==> src/rtl/types_pkg.sv <==
// Shared instruction-memory types and arbiter constants.
// Memory is word addressed; MEM_SIZE sets the address width.
package types_pkg;

   localparam int MEM_SIZE = 512;
   localparam int AW = $clog2(MEM_SIZE);
   localparam int IMEM_STARVE_LIMIT = 4;

   typedef logic [AW-1:0] address_t;
   typedef logic [31:0]   word_t;

   typedef enum logic {
      ARB,
      LOCKED
   } arb_state_t;

endpackage

==> src/rtl/imem_port_arbiter_if.sv <==
// Fetch, loader and memory-side signals of the imem port arbiter.
// The slave modport is the arbiter; the master modport is its environment.
interface imem_port_arbiter_if;
   import types_pkg::*;

   logic     f_req;
   address_t f_addr;
   logic     f_gnt;
   logic     f_rvalid;
   word_t    f_rdata;

   logic     l_req;
   logic     l_we;
   address_t l_addr;
   word_t    l_wdata;
   logic     l_lock;
   logic     l_gnt;
   logic     l_rvalid;
   word_t    l_rdata;

   logic     mem_en;
   logic     mem_we;
   address_t mem_addr;
   word_t    mem_wdata;
   word_t    mem_rdata;

   logic     fetch_stall;

   modport slave (
      input  f_req, f_addr,
      output f_gnt, f_rvalid, f_rdata,
      input  l_req, l_we, l_addr, l_wdata, l_lock,
      output l_gnt, l_rvalid, l_rdata,
      output mem_en, mem_we, mem_addr, mem_wdata,
      input  mem_rdata,
      output fetch_stall
   );

   modport master (
      output f_req, f_addr,
      input  f_gnt, f_rvalid, f_rdata,
      output l_req, l_we, l_addr, l_wdata, l_lock,
      input  l_gnt, l_rvalid, l_rdata,
      input  mem_en, mem_we, mem_addr, mem_wdata,
      output mem_rdata,
      input  fetch_stall
   );

endinterface

==> src/rtl/imem_starve_counter.sv <==
// Saturating count of consecutive denied fetch cycles.
// Clear wins over increment; hold freezes the count.
module imem_starve_counter #(
   parameter int LIMIT = 4
) (
   input  logic clk,
   input  logic rst,
   input  logic clr,
   input  logic inc,
   input  logic hold,
   output logic at_limit
);

   localparam int CW = $clog2(LIMIT + 1);
   localparam logic [CW-1:0] LIM = CW'(LIMIT);

   logic [CW-1:0] cnt_q;
   logic [CW-1:0] cnt_d;

   always_comb begin
      cnt_d = cnt_q;
      if (clr) begin
         cnt_d = '0;
      end else if (inc && !hold && (cnt_q < LIM)) begin
         cnt_d = cnt_q + 1'b1;
      end
   end

   always_ff @(posedge clk) begin
      if (rst) begin
         cnt_q <= '0;
      end else begin
         cnt_q <= cnt_d;
      end
   end

   assign at_limit = (cnt_q >= LIM);

endmodule

==> src/rtl/imem_port_arbiter.sv <==
// Shares one 1-cycle-latency imem port between fetch and the loader.
// Loader has priority unless fetch is starved or the loader holds the lock.
module imem_port_arbiter
   import types_pkg::*;
#(
   parameter int STARVE_LIMIT = IMEM_STARVE_LIMIT
) (
   input logic                clk,
   input logic                rst,
   imem_port_arbiter_if.slave bus
);

   arb_state_t state_q;
   arb_state_t state_d;
   logic       f_rvalid_q;
   logic       f_rvalid_d;
   logic       l_rvalid_q;
   logic       l_rvalid_d;

   logic       f_gnt;
   logic       l_gnt;
   logic       starved;
   logic       cnt_clr;
   logic       cnt_inc;

   always_comb begin
      state_d    = bus.l_lock ? LOCKED : ARB;
      f_gnt      = 1'b0;
      l_gnt      = 1'b0;
      if (!rst) begin
         case (state_q)
            ARB: begin
               if (starved) begin
                  f_gnt = bus.f_req;
                  l_gnt = bus.l_req & ~bus.f_req;
               end else begin
                  l_gnt = bus.l_req;
                  f_gnt = bus.f_req & ~bus.l_req;
               end
            end
            LOCKED: begin
               l_gnt = bus.l_req;
            end
            default: ;
         endcase
      end
      f_rvalid_d = f_gnt;
      l_rvalid_d = l_gnt & ~bus.l_we;
   end

   always_ff @(posedge clk) begin
      if (rst) begin
         state_q    <= ARB;
         f_rvalid_q <= 1'b0;
         l_rvalid_q <= 1'b0;
      end else begin
         state_q    <= state_d;
         f_rvalid_q <= f_rvalid_d;
         l_rvalid_q <= l_rvalid_d;
      end
   end

   // The count only builds while fetch waits in normal arbitration.
   assign cnt_clr = f_gnt | ~bus.f_req | (state_q == LOCKED);
   assign cnt_inc = bus.f_req & ~f_gnt & (state_q == ARB);

   imem_starve_counter #(
      .LIMIT(STARVE_LIMIT)
   ) u_starve (
      .clk     (clk),
      .rst     (rst),
      .clr     (cnt_clr),
      .inc     (cnt_inc),
      .hold    (1'b0),
      .at_limit(starved)
   );

   always_comb begin
      bus.mem_addr  = '0;
      bus.mem_wdata = '0;
      if (l_gnt) begin
         bus.mem_addr  = bus.l_addr;
         bus.mem_wdata = bus.l_wdata;
      end else if (f_gnt) begin
         bus.mem_addr  = bus.f_addr;
      end
   end

   assign bus.f_gnt       = f_gnt;
   assign bus.l_gnt       = l_gnt;
   assign bus.mem_en      = f_gnt | l_gnt;
   assign bus.mem_we      = l_gnt & bus.l_we;
   assign bus.f_rvalid    = f_rvalid_q;
   assign bus.l_rvalid    = l_rvalid_q;
   assign bus.f_rdata     = bus.mem_rdata;
   assign bus.l_rdata     = bus.mem_rdata;
   assign bus.fetch_stall = bus.f_req & ~f_gnt;

endmodule

==> src/flat_wrapper.sv <==
// flat-port wrapper written by rule: the top's interface ports become plain ports
module imem_port_arbiter_flat import types_pkg::*;
#(
   parameter int STARVE_LIMIT = IMEM_STARVE_LIMIT
)
  (clk, rst, bus_f_req, bus_f_addr, bus_f_gnt, bus_f_rvalid, bus_f_rdata, bus_l_req, bus_l_we, bus_l_addr, bus_l_wdata, bus_l_lock, bus_l_gnt, bus_l_rvalid, bus_l_rdata, bus_mem_en, bus_mem_we, bus_mem_addr, bus_mem_wdata, bus_mem_rdata, bus_fetch_stall);
  imem_port_arbiter_if bus_i ();
  input logic clk;
  input logic rst;
  input wire logic [$bits(bus_i.f_req)-1:0] bus_f_req;
  input wire logic [$bits(bus_i.f_addr)-1:0] bus_f_addr;
  output wire logic [$bits(bus_i.f_gnt)-1:0] bus_f_gnt;
  output wire logic [$bits(bus_i.f_rvalid)-1:0] bus_f_rvalid;
  output wire logic [$bits(bus_i.f_rdata)-1:0] bus_f_rdata;
  input wire logic [$bits(bus_i.l_req)-1:0] bus_l_req;
  input wire logic [$bits(bus_i.l_we)-1:0] bus_l_we;
  input wire logic [$bits(bus_i.l_addr)-1:0] bus_l_addr;
  input wire logic [$bits(bus_i.l_wdata)-1:0] bus_l_wdata;
  input wire logic [$bits(bus_i.l_lock)-1:0] bus_l_lock;
  output wire logic [$bits(bus_i.l_gnt)-1:0] bus_l_gnt;
  output wire logic [$bits(bus_i.l_rvalid)-1:0] bus_l_rvalid;
  output wire logic [$bits(bus_i.l_rdata)-1:0] bus_l_rdata;
  output wire logic [$bits(bus_i.mem_en)-1:0] bus_mem_en;
  output wire logic [$bits(bus_i.mem_we)-1:0] bus_mem_we;
  output wire logic [$bits(bus_i.mem_addr)-1:0] bus_mem_addr;
  output wire logic [$bits(bus_i.mem_wdata)-1:0] bus_mem_wdata;
  input wire logic [$bits(bus_i.mem_rdata)-1:0] bus_mem_rdata;
  output wire logic [$bits(bus_i.fetch_stall)-1:0] bus_fetch_stall;
  assign bus_i.f_req = bus_f_req;
  assign bus_i.f_addr = bus_f_addr;
  assign bus_f_gnt = bus_i.f_gnt;
  assign bus_f_rvalid = bus_i.f_rvalid;
  assign bus_f_rdata = bus_i.f_rdata;
  assign bus_i.l_req = bus_l_req;
  assign bus_i.l_we = bus_l_we;
  assign bus_i.l_addr = bus_l_addr;
  assign bus_i.l_wdata = bus_l_wdata;
  assign bus_i.l_lock = bus_l_lock;
  assign bus_l_gnt = bus_i.l_gnt;
  assign bus_l_rvalid = bus_i.l_rvalid;
  assign bus_l_rdata = bus_i.l_rdata;
  assign bus_mem_en = bus_i.mem_en;
  assign bus_mem_we = bus_i.mem_we;
  assign bus_mem_addr = bus_i.mem_addr;
  assign bus_mem_wdata = bus_i.mem_wdata;
  assign bus_i.mem_rdata = bus_mem_rdata;
  assign bus_fetch_stall = bus_i.fetch_stall;
  imem_port_arbiter #(.STARVE_LIMIT(STARVE_LIMIT)) u_core (.clk(clk), .rst(rst), .bus(bus_i));
endmodule
==> config.mk <==
export PLATFORM = ihp-sg13g2
export DESIGN_NAME = imem_port_arbiter_flat
export DESIGN_NICKNAME = d
export VERILOG_FILES = /design/src/rtl/types_pkg.sv /design/src/rtl/imem_port_arbiter_if.sv /design/src/rtl/imem_starve_counter.sv /design/src/rtl/imem_port_arbiter.sv /design/src/flat_wrapper.sv
export SDC_FILE = /design/constraint.sdc
export NUM_CORES = 1
export LEC_CHECK = 0
export BUFFER_PORTS_ARGS = -buffer_cell sg13g2_buf_2
export CORE_MARGIN = 20
export CORE_UTILIZATION = 33
export CTS_BUF_LIST = sg13g2_buf_4 sg13g2_buf_8
export CTS_CLUSTER_DIAMETER = 150
export CTS_CLUSTER_SIZE = 7
export DETAILED_ROUTE_END_ITERATION = 10
export MAX_ROUTING_LAYER = Metal4
export PLACE_DENSITY = 0.88
export SYNTH_ARGS = -nofsm -noshare
export SYNTH_HDL_FRONTEND = slang
export SYNTH_SLANG_ARGS = --single-unit
==> constraint.sdc <==
create_clock -name clk -period 1.59 [get_ports clk]
set_clock_uncertainty 0.15 [all_clocks]
set_input_delay 0.0795 -clock clk [delete_from_list [all_inputs] [get_ports clk]]
set_output_delay 0.0795 -clock clk [all_outputs]
set_load 0.1 [all_outputs]
==> flow_summary.yaml, run 1 <==
outcome:
  status: "finished, final reports clean"
finish:
  layout-area-overhead-vs-synth_pct: 107
  drive_gt1_frac: 0.571
  nets: 300
  diodes: 0
  final_util: 0.743
sta:
  rsz0062_at_grt: "false"
  drv_fanout: 0
  timing.hold.ws_ps: 3.52
  slew_violations: 0
  fmax_ghz: 0.692
  finalSetupTns_ps: 0
  hold_viol: 0
  setup_viol: 0
  worst_slew_pin_slew_ps: 366
  relSlewSlack: 0.854
  min_period_over_period: 0.909
  period_needed_ps: 1450
routing:
  wl_um: 6780
  drt_iter0_drc: 46
  dr_wl_metal3_um: 3020
  metal2Wirelength_um: 3580
  wl_per_cell_um: 32.3
  drcViolationCount: 0
  viasPerCell: 5.05
  dr_wl_metal4_um: 172
  vias: 1060
  drtPass1Iterations: 4
  ant_nets: 0
logic_synthesis:
  synth_area_leader_cell: "buf_1"
  yosysSeqAreaShare: 0.165
  synth_commonest_cells: "64 x buf_1, 33 x and2_1, 9 x a21o_1, 9 x inv_1"
  ys.flop_type: "dfrbpq_1"
  yosysUniqueCellTypes: 21
  synth_top_area_frac: 0.261
  syn_area_per_cell_um2: 11.4
  ys_warn_count: 1
  synth_seq_cells: 6
  ys_top_cells_by_area: "buf_1 26%, and2_1 17%, dfrbpq_1 16%, buf_8 7.9%, nor4_2 7.3%"
  netlist_instances: 156
  syn_area_mm2: 0.00178
  yosysMostFrequentCell: "buf_1"
floorplan:
  nWellTaps: 0
  die_h_um: 113
  initial_core_util: 0.359
  core_area_mm2: 0.00496
  dieArea_mm2: 0.0129
  ios: 200
  die_x_um: 113
  row_count: 18
critical_path:
  crit_path_start: "u_core.u_starve.cnt_q[2]"
  cp_max_fo: 8
  criticalPathCategory: "reg -> out"
  cp.arrival_ps: 1220
  crit_path_start_kind: "register"
  rr_startpoint: "u_core.state_q"
  critPathRequiredTime_ps: 1360
  crit_slowest_cell: "nor2b_1"
  end_kind: "primary output"
  crit_chain: "nor2b_1 -> buf_1 -> nor4_2 -> a21o_1 -> buf_16"
  slowest_delay_ps: 300
power:
  finalPower_mw: 0.806
  vdd_drop_max_uv: 3020
  leakagePower_nw: 151
  power.density_mw_per_mm2: 218
global_routing:
  first_global_vias: 1132
  overflow: 0
  antenna_found_initial: 0
  grt_usage: 0.0999
  grt_max_degree: 9
  grt_pass1_wl_um: 9410
clock_network:
  cts_tree: "done"
  numCtsBuffers: 3
  htree_levels: 1
  clk_latency_ps: 160
  cts_root_buf: "buf_4"
  clockBufferDepth: 2
  clk_pin_slew_ps: 30
  cts-resized-gates: 0
  cts_sinks: 6
run:
  drv_cap: 0
placed_design:
  port_buffers: 103
  dp_hpwl_um: 6250
  place_congestion: 0.763
min_path:
  holdCritStartpoint: "bus_f_req"
  hold_class: "in -> reg"
sequential cells by signal (all words and copies together) (netlist names):
register and flops:
u_core.u_starve.cnt_q 3, u_core.bus.l_rvalid 1, u_core.bus.f_rvalid 1, u_core.state_q 1
worst paths after layout:
kind | to | depth (start not counted) | slack [ps]
setup reg to reg | u_core.bus.l_rvalid | 4 | 700
setup / recovery | bus_mem_addr[3] | 5 | 140
hold reg to reg | u_core.u_starve.cnt_q[2] | 2 | 140
hold / removal | u_core.u_starve.cnt_q[1] | 3 | 4
critical path: cells and delay by family, from the launching register on:
kind	cells	cell delay, ps
AO/OA/AOI/OAI	1	160
flip-flops	1	200
AND/OR/NAND/NOR	2	360
buffers and inverters	2	330
area by class of cell:
type | instances | area, um2
repair buffers | 118 | 2490
fillers | 189 | 1280
multi-input cells | 68 | 769
flip-flops and latches | 6 | 294
inverters | 9 | 49.0
clock buffers | 3 | 43.5
tie cells | 6 | 43.5
kinds of logic after synthesis:
family / synth area share
AOI/OAI and AO/OA: 0.0723
xor gates and xnor gates: 0.00815
buffers and inverters: 0.401
DFF: 0.165
other: 0.00407
and+or+nand+nor: 0.349
cells in the final DEF (no fill, tap or decap), types with 6 or more instances in the layout:
| master | count |
|---|---|
| buf_2 | 66 |
| buf_16 | 39 |
| and2_1 | 33 |
| buf_1 | 10 |
| inv_1 | 9 |
| a21o_1 | 9 |
| nor4_2 | 6 |
| nor4_1 | 6 |
| dfrbpq_1 | 6 |
| tiehi | 6 |
metrics by stage:
| step | cell area [um2] | setup slack (ps) | cells |
|---|---|---|---|
| after floorplan | 1820 | 21.7 | 161 |
| after global placement | 3600 | 385 | 204 |
| after detailed placement | 3600 | 290 | 204 |
| after CTS | 3690 | 138 | 210 |
| after global routing | 3690 | 69.2 | 210 |
| final | 3690 | 144 | 210 |
report_power, final:
| part | switching [mW] | total, mW | internal (mW) |
|---|---|---|---|
| combinational | 0.266 | 0.489 | 0.223 |
| clock | 0.0376 | 0.106 | 0.0687 |
| sequential | 0.00138 | 0.210 | 0.209 |
per-layer routing:
layer / up-vias / track usage / part of all wire
Metal2: 496 / 0.178 / 0.53
Metal1: 530 / - / -
Metal3: 34 / 0.111 / 0.45
Metal5: - / - / 0
Metal4: 0 / 0.00684 / 0.025
repair_timing:
item,in CTS,in global routing
hold buffers,3,0
setup buffers,0,0
hold endpoints to repair,5,0
No activity file was read; power rests on OpenSTA's default activity.
==> run 2: changes to the inputs <==
--- a/config.mk
+++ b/config.mk
@@ -7,13 +7,14 @@
 export LEC_CHECK = 0
 export BUFFER_PORTS_ARGS = -buffer_cell sg13g2_buf_2
 export CORE_MARGIN = 20
-export CORE_UTILIZATION = 33
+export CORE_UTILIZATION = 30
 export CTS_BUF_LIST = sg13g2_buf_4 sg13g2_buf_8
 export CTS_CLUSTER_DIAMETER = 150
 export CTS_CLUSTER_SIZE = 7
 export DETAILED_ROUTE_END_ITERATION = 10
 export MAX_ROUTING_LAYER = Metal4
-export PLACE_DENSITY = 0.88
+export PLACE_DENSITY = 0.81
+export RECOVER_POWER = 25
 export SYNTH_ARGS = -nofsm -noshare
 export SYNTH_HDL_FRONTEND = slang
 export SYNTH_SLANG_ARGS = --single-unit
==> constraint.sdc (replaced) <==
create_clock -name clk -period 1.65 [get_ports clk]
set_clock_uncertainty 0.15 [all_clocks]
set_input_delay 0.0825 -clock clk [delete_from_list [all_inputs] [get_ports clk]]
set_output_delay 0.0825 -clock clk [all_outputs]
set_load 0.1 [all_outputs]
==> run 2 against run 1 <==
Against the previous run:
- sequential power fell by 3%
- final cell count fell by 0.48%
- design area fell by 2.1%
- non-clock buffer count fell by 1
- via count fell by 2.5%
- highest routed layer unchanged
==> flow_summary.yaml, run 2 (synthesis results as in run 1) <==
critical_path:
  crit_path_start_kind: "primary input"
  slowest_delay_ps: 350
  rr_worst_depth: 3
  r2r_slack_ps: 650
  cp.arrival_ps: 1310
  path_depth: 7
  criticalPathCategory: "in -> out"
  crit_path_start: "bus_l_req"
  endpoint: "bus_mem_addr[7]"
  cp_num_buf_inv: 4
  rr_endpoint: "u_core.bus.f_rvalid"
  crit_chain: "dlygate4sd3_1 -> buf_2 -> nor2b_1 -> buf_1 -> nor4_1 -> a21o_1 -> buf_16"
  cp_top_family: "buffers and inverters"
  rr_startpoint: "u_core.state_q"
  critPathRequiredTime_ps: 1420
  end_kind: "primary output"
  cp_max_fo: 8
  crit_slowest_cell: "dlygate4sd3_1"
finish:
  max_flop_register: "u_core.u_starve.cnt_q"
  n_fill_cell: 259
  final_cell_mix: "69 x buf_2, 37 x buf_16, 33 x and2_1, 9 x inv_1, 9 x a21o_1"
  nets: 299
  mostFrequentLayoutCell: "buf_2"
  layout-area-overhead-vs-synth_pct: 103
  fin_area_mm2: 0.00361
  final_util: 0.655
  diodes: 0
  drive_gt1_frac: 0.579
  largest_reg_flops: 3
sta:
  fmax_ghz: 0.647
  min_period_over_period: 0.936
  worst_slew_pin_slew_ps: 243
  drv_fanout: 0
  rsz0062_at_grt: "false"
  finalSetupTns_ps: 0
  slew_violations: 0
  period_needed_ps: 1540
  setup_viol: 0
  relSlewSlack: 0.903
  hold_viol: 0
placed_design:
  port_buffers: 103
  dpl_cell_area_mm2: 0.00352
  place_congestion: 0.765
  dp_hpwl_um: 6080
clock_network:
  clockBufferDepth: 2
  postCtsSetupBuffers: 0
  numCtsBuffers: 3
  cts_sinks: 6
  htree_levels: 1
  cts_tree: "done"
  clk_latency_ps: 160
  clk_pin_slew_ps: 30
  cts_root_buf: "buf_4"
global_routing:
  antenna_found_initial: 0
  grt_pass1_wl_um: 9500
  overflow: 0
  grt_max_degree: 9
  grt_usage: 0.0910
  first_global_vias: 1133
floorplan:
  die_h_um: 117
  die_x_um: 117
  nWellTaps: 0
  row_count: 19
  ios: 200
  core_area_mm2: 0.00552
  initial_core_util: 0.323
  dieArea_mm2: 0.0137
run:
  drv_cap: 0
routing:
  wl_per_cell_um: 31.9
  dr_wl_metal4_um: 69
  drt_iter0_drc: 33
  metal2Wirelength_um: 3520
  dr_wl_metal3_um: 3080
  drtPass1Iterations: 4
  ant_nets: 0
  drcViolationCount: 0
  vias: 1033
  viasPerCell: 4.94
  wl_um: 6670
min_path:
  hold_class: "in -> reg"
power:
  vdd_drop_max_uv: 1380
  power.density_mw_per_mm2: 212
  leakagePower_nw: 183
outcome:
  status: "finished, final reports clean"
## run 2: cell types whose count changed in the layout (fill, tap and decap cells not counted)
cell,before,now
buf_1,10,8
buf_16,39,37
buf_2,66,69
## run 2: metal layers
metal,GRT usage,up-vias,part of all wire
Metal1,-,528,-
Metal2,0.157,477,0.53
Metal3,0.107,28,0.46
Metal4,0.00310,0,0.010
Metal5,-,-,0
## run 2: area by class of cell
cell class / instances / area (um2) / area share
Inverter: 9 / 49.0 / 0.0136
Tie cell: 6 / 43.5 / 0.0121
Clock buffer: 3 / 43.5 / 0.0121
Sequential cell: 6 / 294 / 0.0814
Timing Repair Buffer: 117 / 2410 / 0.668
Multi-Input combinational cell: 68 / 769 / 0.213
## run 2: stage by stage
step           cells  total power [mW]  setup slack, ps  hold WS (ps)
6_report         209             0.764              106          8.99
5_1_grt          209             0.787             23.8          16.1
4_1_cts          209             0.768             83.3          3.54
3_5_place_dp     203             0.664              405          15.5
3_3_place_gp     203             0.657              426          15.5
2_1_floorplan    161             0.749             78.7         -17.1
## run 2: report_power, final
| group | internal [mW] | switching (mW) |
|---|---|---|
| clock network | 0.0661 | 0.0318 |
| logic | 0.209 | 0.254 |
| registers | 0.201 | 0.00126 |
## run 2: worst min path at each step
| stage | start | end | cells after the start |
|---|---|---|---|
| floorplan | bus_l_we | u_core.bus.l_rvalid | 1 |
| global placement | bus_mem_rdata[24] | bus_f_rdata[24] | 0 |
| detailed placement | bus_mem_rdata[24] | bus_f_rdata[24] | 0 |
| CTS | bus_f_req | u_core.u_starve.cnt_q[1] | 3 |
| global route | bus_mem_rdata[27] | bus_l_rdata[27] | 0 |
| finish | bus_f_req | u_core.u_starve.cnt_q[1] | 3 |
## run 2: what timing repair did
action,CTS,global route
endpoints found under the setup margin,0,1
hold endpoints to repair,5,0
resized for setup,0,1
hold buffers,3,0
## run 2: worst min-delay path: stages
cell      delay, ps
buf_2            70
nand2b_2         70
nor4_1           60
==> run 3: changes to the inputs <==
--- a/config.mk
+++ b/config.mk
@@ -13,7 +13,7 @@
 export CTS_CLUSTER_SIZE = 7
 export DETAILED_ROUTE_END_ITERATION = 10
 export MAX_ROUTING_LAYER = Metal4
-export PLACE_DENSITY = 0.81
+export PLACE_DENSITY = 0.89
 export RECOVER_POWER = 25
 export SYNTH_ARGS = -nofsm -noshare
 export SYNTH_HDL_FRONTEND = slang
==> run 3 against run 2 <==
Against the previous run:
- via count down 4.1%
- sequential power hardly changed
- largest cell class unchanged
- highest routed layer unchanged
- clock power is 4% higher
- register-to-register slack lost 100 ps
- routed wire length fell by 16%
- setup slack better by 110 ps
- total power decreased by 18%
- critical endpoint is now bus_mem_wdata[20]
- largest power group unchanged
- utilization down 24 points
- global-route usage decreased by 1.6 points
- combinational power decreased by 31%
- die area stayed put
- design area is 37% lower
==> flow_summary.yaml, run 3 (synthesis results as in run 1) <==
global_routing:
  first_global_vias: 1082
  antenna_found_initial: 0
  grt_usage: 0.0747
  overflow: 0
  grt_max_degree: 9
  grt_pass1_wl_um: 7850
placed_design:
  place_worst_setup_slack_ps: 322
  port_buffers: 103
  place_congestion: 0.798
  dp_hpwl_um: 5120
min_path:
  hold_end: "bus_f_rdata[8]"
  holdCritStartpoint: "bus_mem_rdata[8]"
  hold_class: "in -> out"
  hold_path_depth: 0
critical_path:
  rr_worst_depth: 4
  rr_endpoint: "u_core.u_starve.cnt_q[0]"
  criticalPathCategory: "reg -> out"
  rr_startpoint: "u_core.state_q"
  crit_slowest_cell: "buf_2"
  slowest_delay_ps: 210
  cp_common_cell: "buf_1"
  crit_chain: "nor2b_2 -> a21oi_2 -> buf_1 -> buf_1 -> and2_1 -> buf_2"
  end_kind: "primary output"
  cp_max_fo: 8
  r2r_slack_ps: 550
  cp.arrival_ps: 1200
  crit_path_start_kind: "register"
  critPathRequiredTime_ps: 1420
power:
  pwr-share-clk: 0.163
  vdd_drop_max_uv: 2300
  power_switching_mw: 0.268
  comb_power_share: 0.513
  internal_power_mw: 0.358
  power_frac_seq: 0.324
  power.density_mw_per_mm2: 276
  leakagePower_nw: 216
  sw_frac_of_total: 0.428
floorplan:
  nWellTaps: 0
  row_count: 19
  core_area_mm2: 0.00552
  die_x_um: 117
  initial_core_util: 0.323
  dieArea_mm2: 0.0137
  ios: 200
  die_h_um: 117
clock_network:
  numCtsBuffers: 3
  clockBufferDepth: 2
  cts-resized-gates: 0
  cts_sinks: 6
  htree_levels: 1
  clk_latency_ps: 160
  cts_tree: "done"
  clk_pin_slew_ps: 30
  cts_root_buf: "buf_4"
sta:
  worst_slew_pin_slew_ps: 233
  fin_ws_ps: 218
  rsz0062_at_grt: "false"
  slew_violations: 0
  period_needed_ps: 1430
  finalSetupTns_ps: 0
  relSlewSlack: 0.907
  hold_viol: 0
  setup_viol: 0
  min_period_over_period: 0.868
  fmax_ghz: 0.699
  drv_fanout: 0
finish:
  layout-area-overhead-vs-synth_pct: 27.4
  final_cell_mix: "103 x buf_2, 33 x and2_1, 12 x buf_1, 9 x inv_1, 9 x a21o_1"
  nets: 300
  diodes: 0
  n_fill_cell: 373
  max_flop_register: "u_core.u_starve.cnt_q"
  mostFrequentLayoutCell: "buf_2"
  largest_reg_flops: 3
  drive_gt1_frac: 0.562
routing:
  drtPass1Iterations: 4
  vias: 991
  ant_nets: 0
  wl_per_cell_um: 26.8
  drcViolationCount: 0
  wl_um: 5630
  viasPerCell: 4.72
  drt_iter0_drc: 26
run:
  drv_cap: 0
outcome:
  status: "finished, final reports clean"
-- run 3: changes by cell type in the layout (fill, tap and decap cells not counted), sizes merged --
cell	previous run	this run
buf	117	118
-- run 3: cell type report --
class,instances,area (um2),share of cell area
tie,6,43.5,0.0192
inverter,9,49.0,0.0216
sequential,6,294,0.129
clock buffer,3,43.5,0.0192
timing repair buffer,118,1070,0.472
multi-input combinational,68,769,0.339
-- run 3: power groups by stage --
stage / clock (mW) / combinational, mW / sequential, mW
2_1_floorplan: 0 / 0.538 / 0.210
3_3_place_gp: 0 / 0.314 / 0.204
3_5_place_dp: 0 / 0.317 / 0.204
4_1_cts: 0.104 / 0.322 / 0.202
5_1_grt: 0.113 / 0.334 / 0.203
6_report: 0.102 / 0.321 / 0.203
-- run 3: per-layer routing --
layer	part of all wire	global-route usage	routed length [um]
Metal5	0	-	0
Metal4	0.0084	0.00207	47
Metal3	0.55	0.102	3090
Metal2	0.44	0.111	2490
-- run 3: critical path, delay by kind of cell, from the launching register on --
family	cells	cell delay [ps]
compound gates	1	140
simple gates	2	160
flops	1	190
buf+inv	3	530
-- run 3: how the worst max path moves through the flow --
stage                    from                 to  slack, ps  cells past startpoint
2_1_floorplan  u_core.state_q         bus_mem_en         80                      3
3_3_place_gp              rst  bus_mem_wdata[18]        380                      7
3_5_place_dp              rst  bus_mem_wdata[20]        320                      7
4_1_cts        u_core.state_q  bus_mem_wdata[20]        190                      6
5_1_grt        u_core.state_q  bus_mem_wdata[17]        110                      6
6_report       u_core.state_q  bus_mem_wdata[20]        220                      6
-- run 3: what timing repair did --
action,in CTS,in global routing
hold buffers,3,0
endpoints found under the hold margin,5,0
setup buffers,0,0
-- run 3: through the flow --
step / std cells / hold WS (ps) / utilization / power, mW / instance area (um2)
2_1_floorplan: 161 / -17.1 / - / 0.749 / 1820
3_3_place_gp: 204 / 15.5 / 0.395 / 0.518 / 2180
3_5_place_dp: 204 / 15.5 / 0.395 / 0.521 / 2180
4_1_cts: 210 / 15.5 / 0.412 / 0.628 / 2270
5_1_grt: 210 / 16.1 / 0.412 / 0.649 / 2270
6_report: 210 / 15.1 / 0.412 / 0.625 / 2270
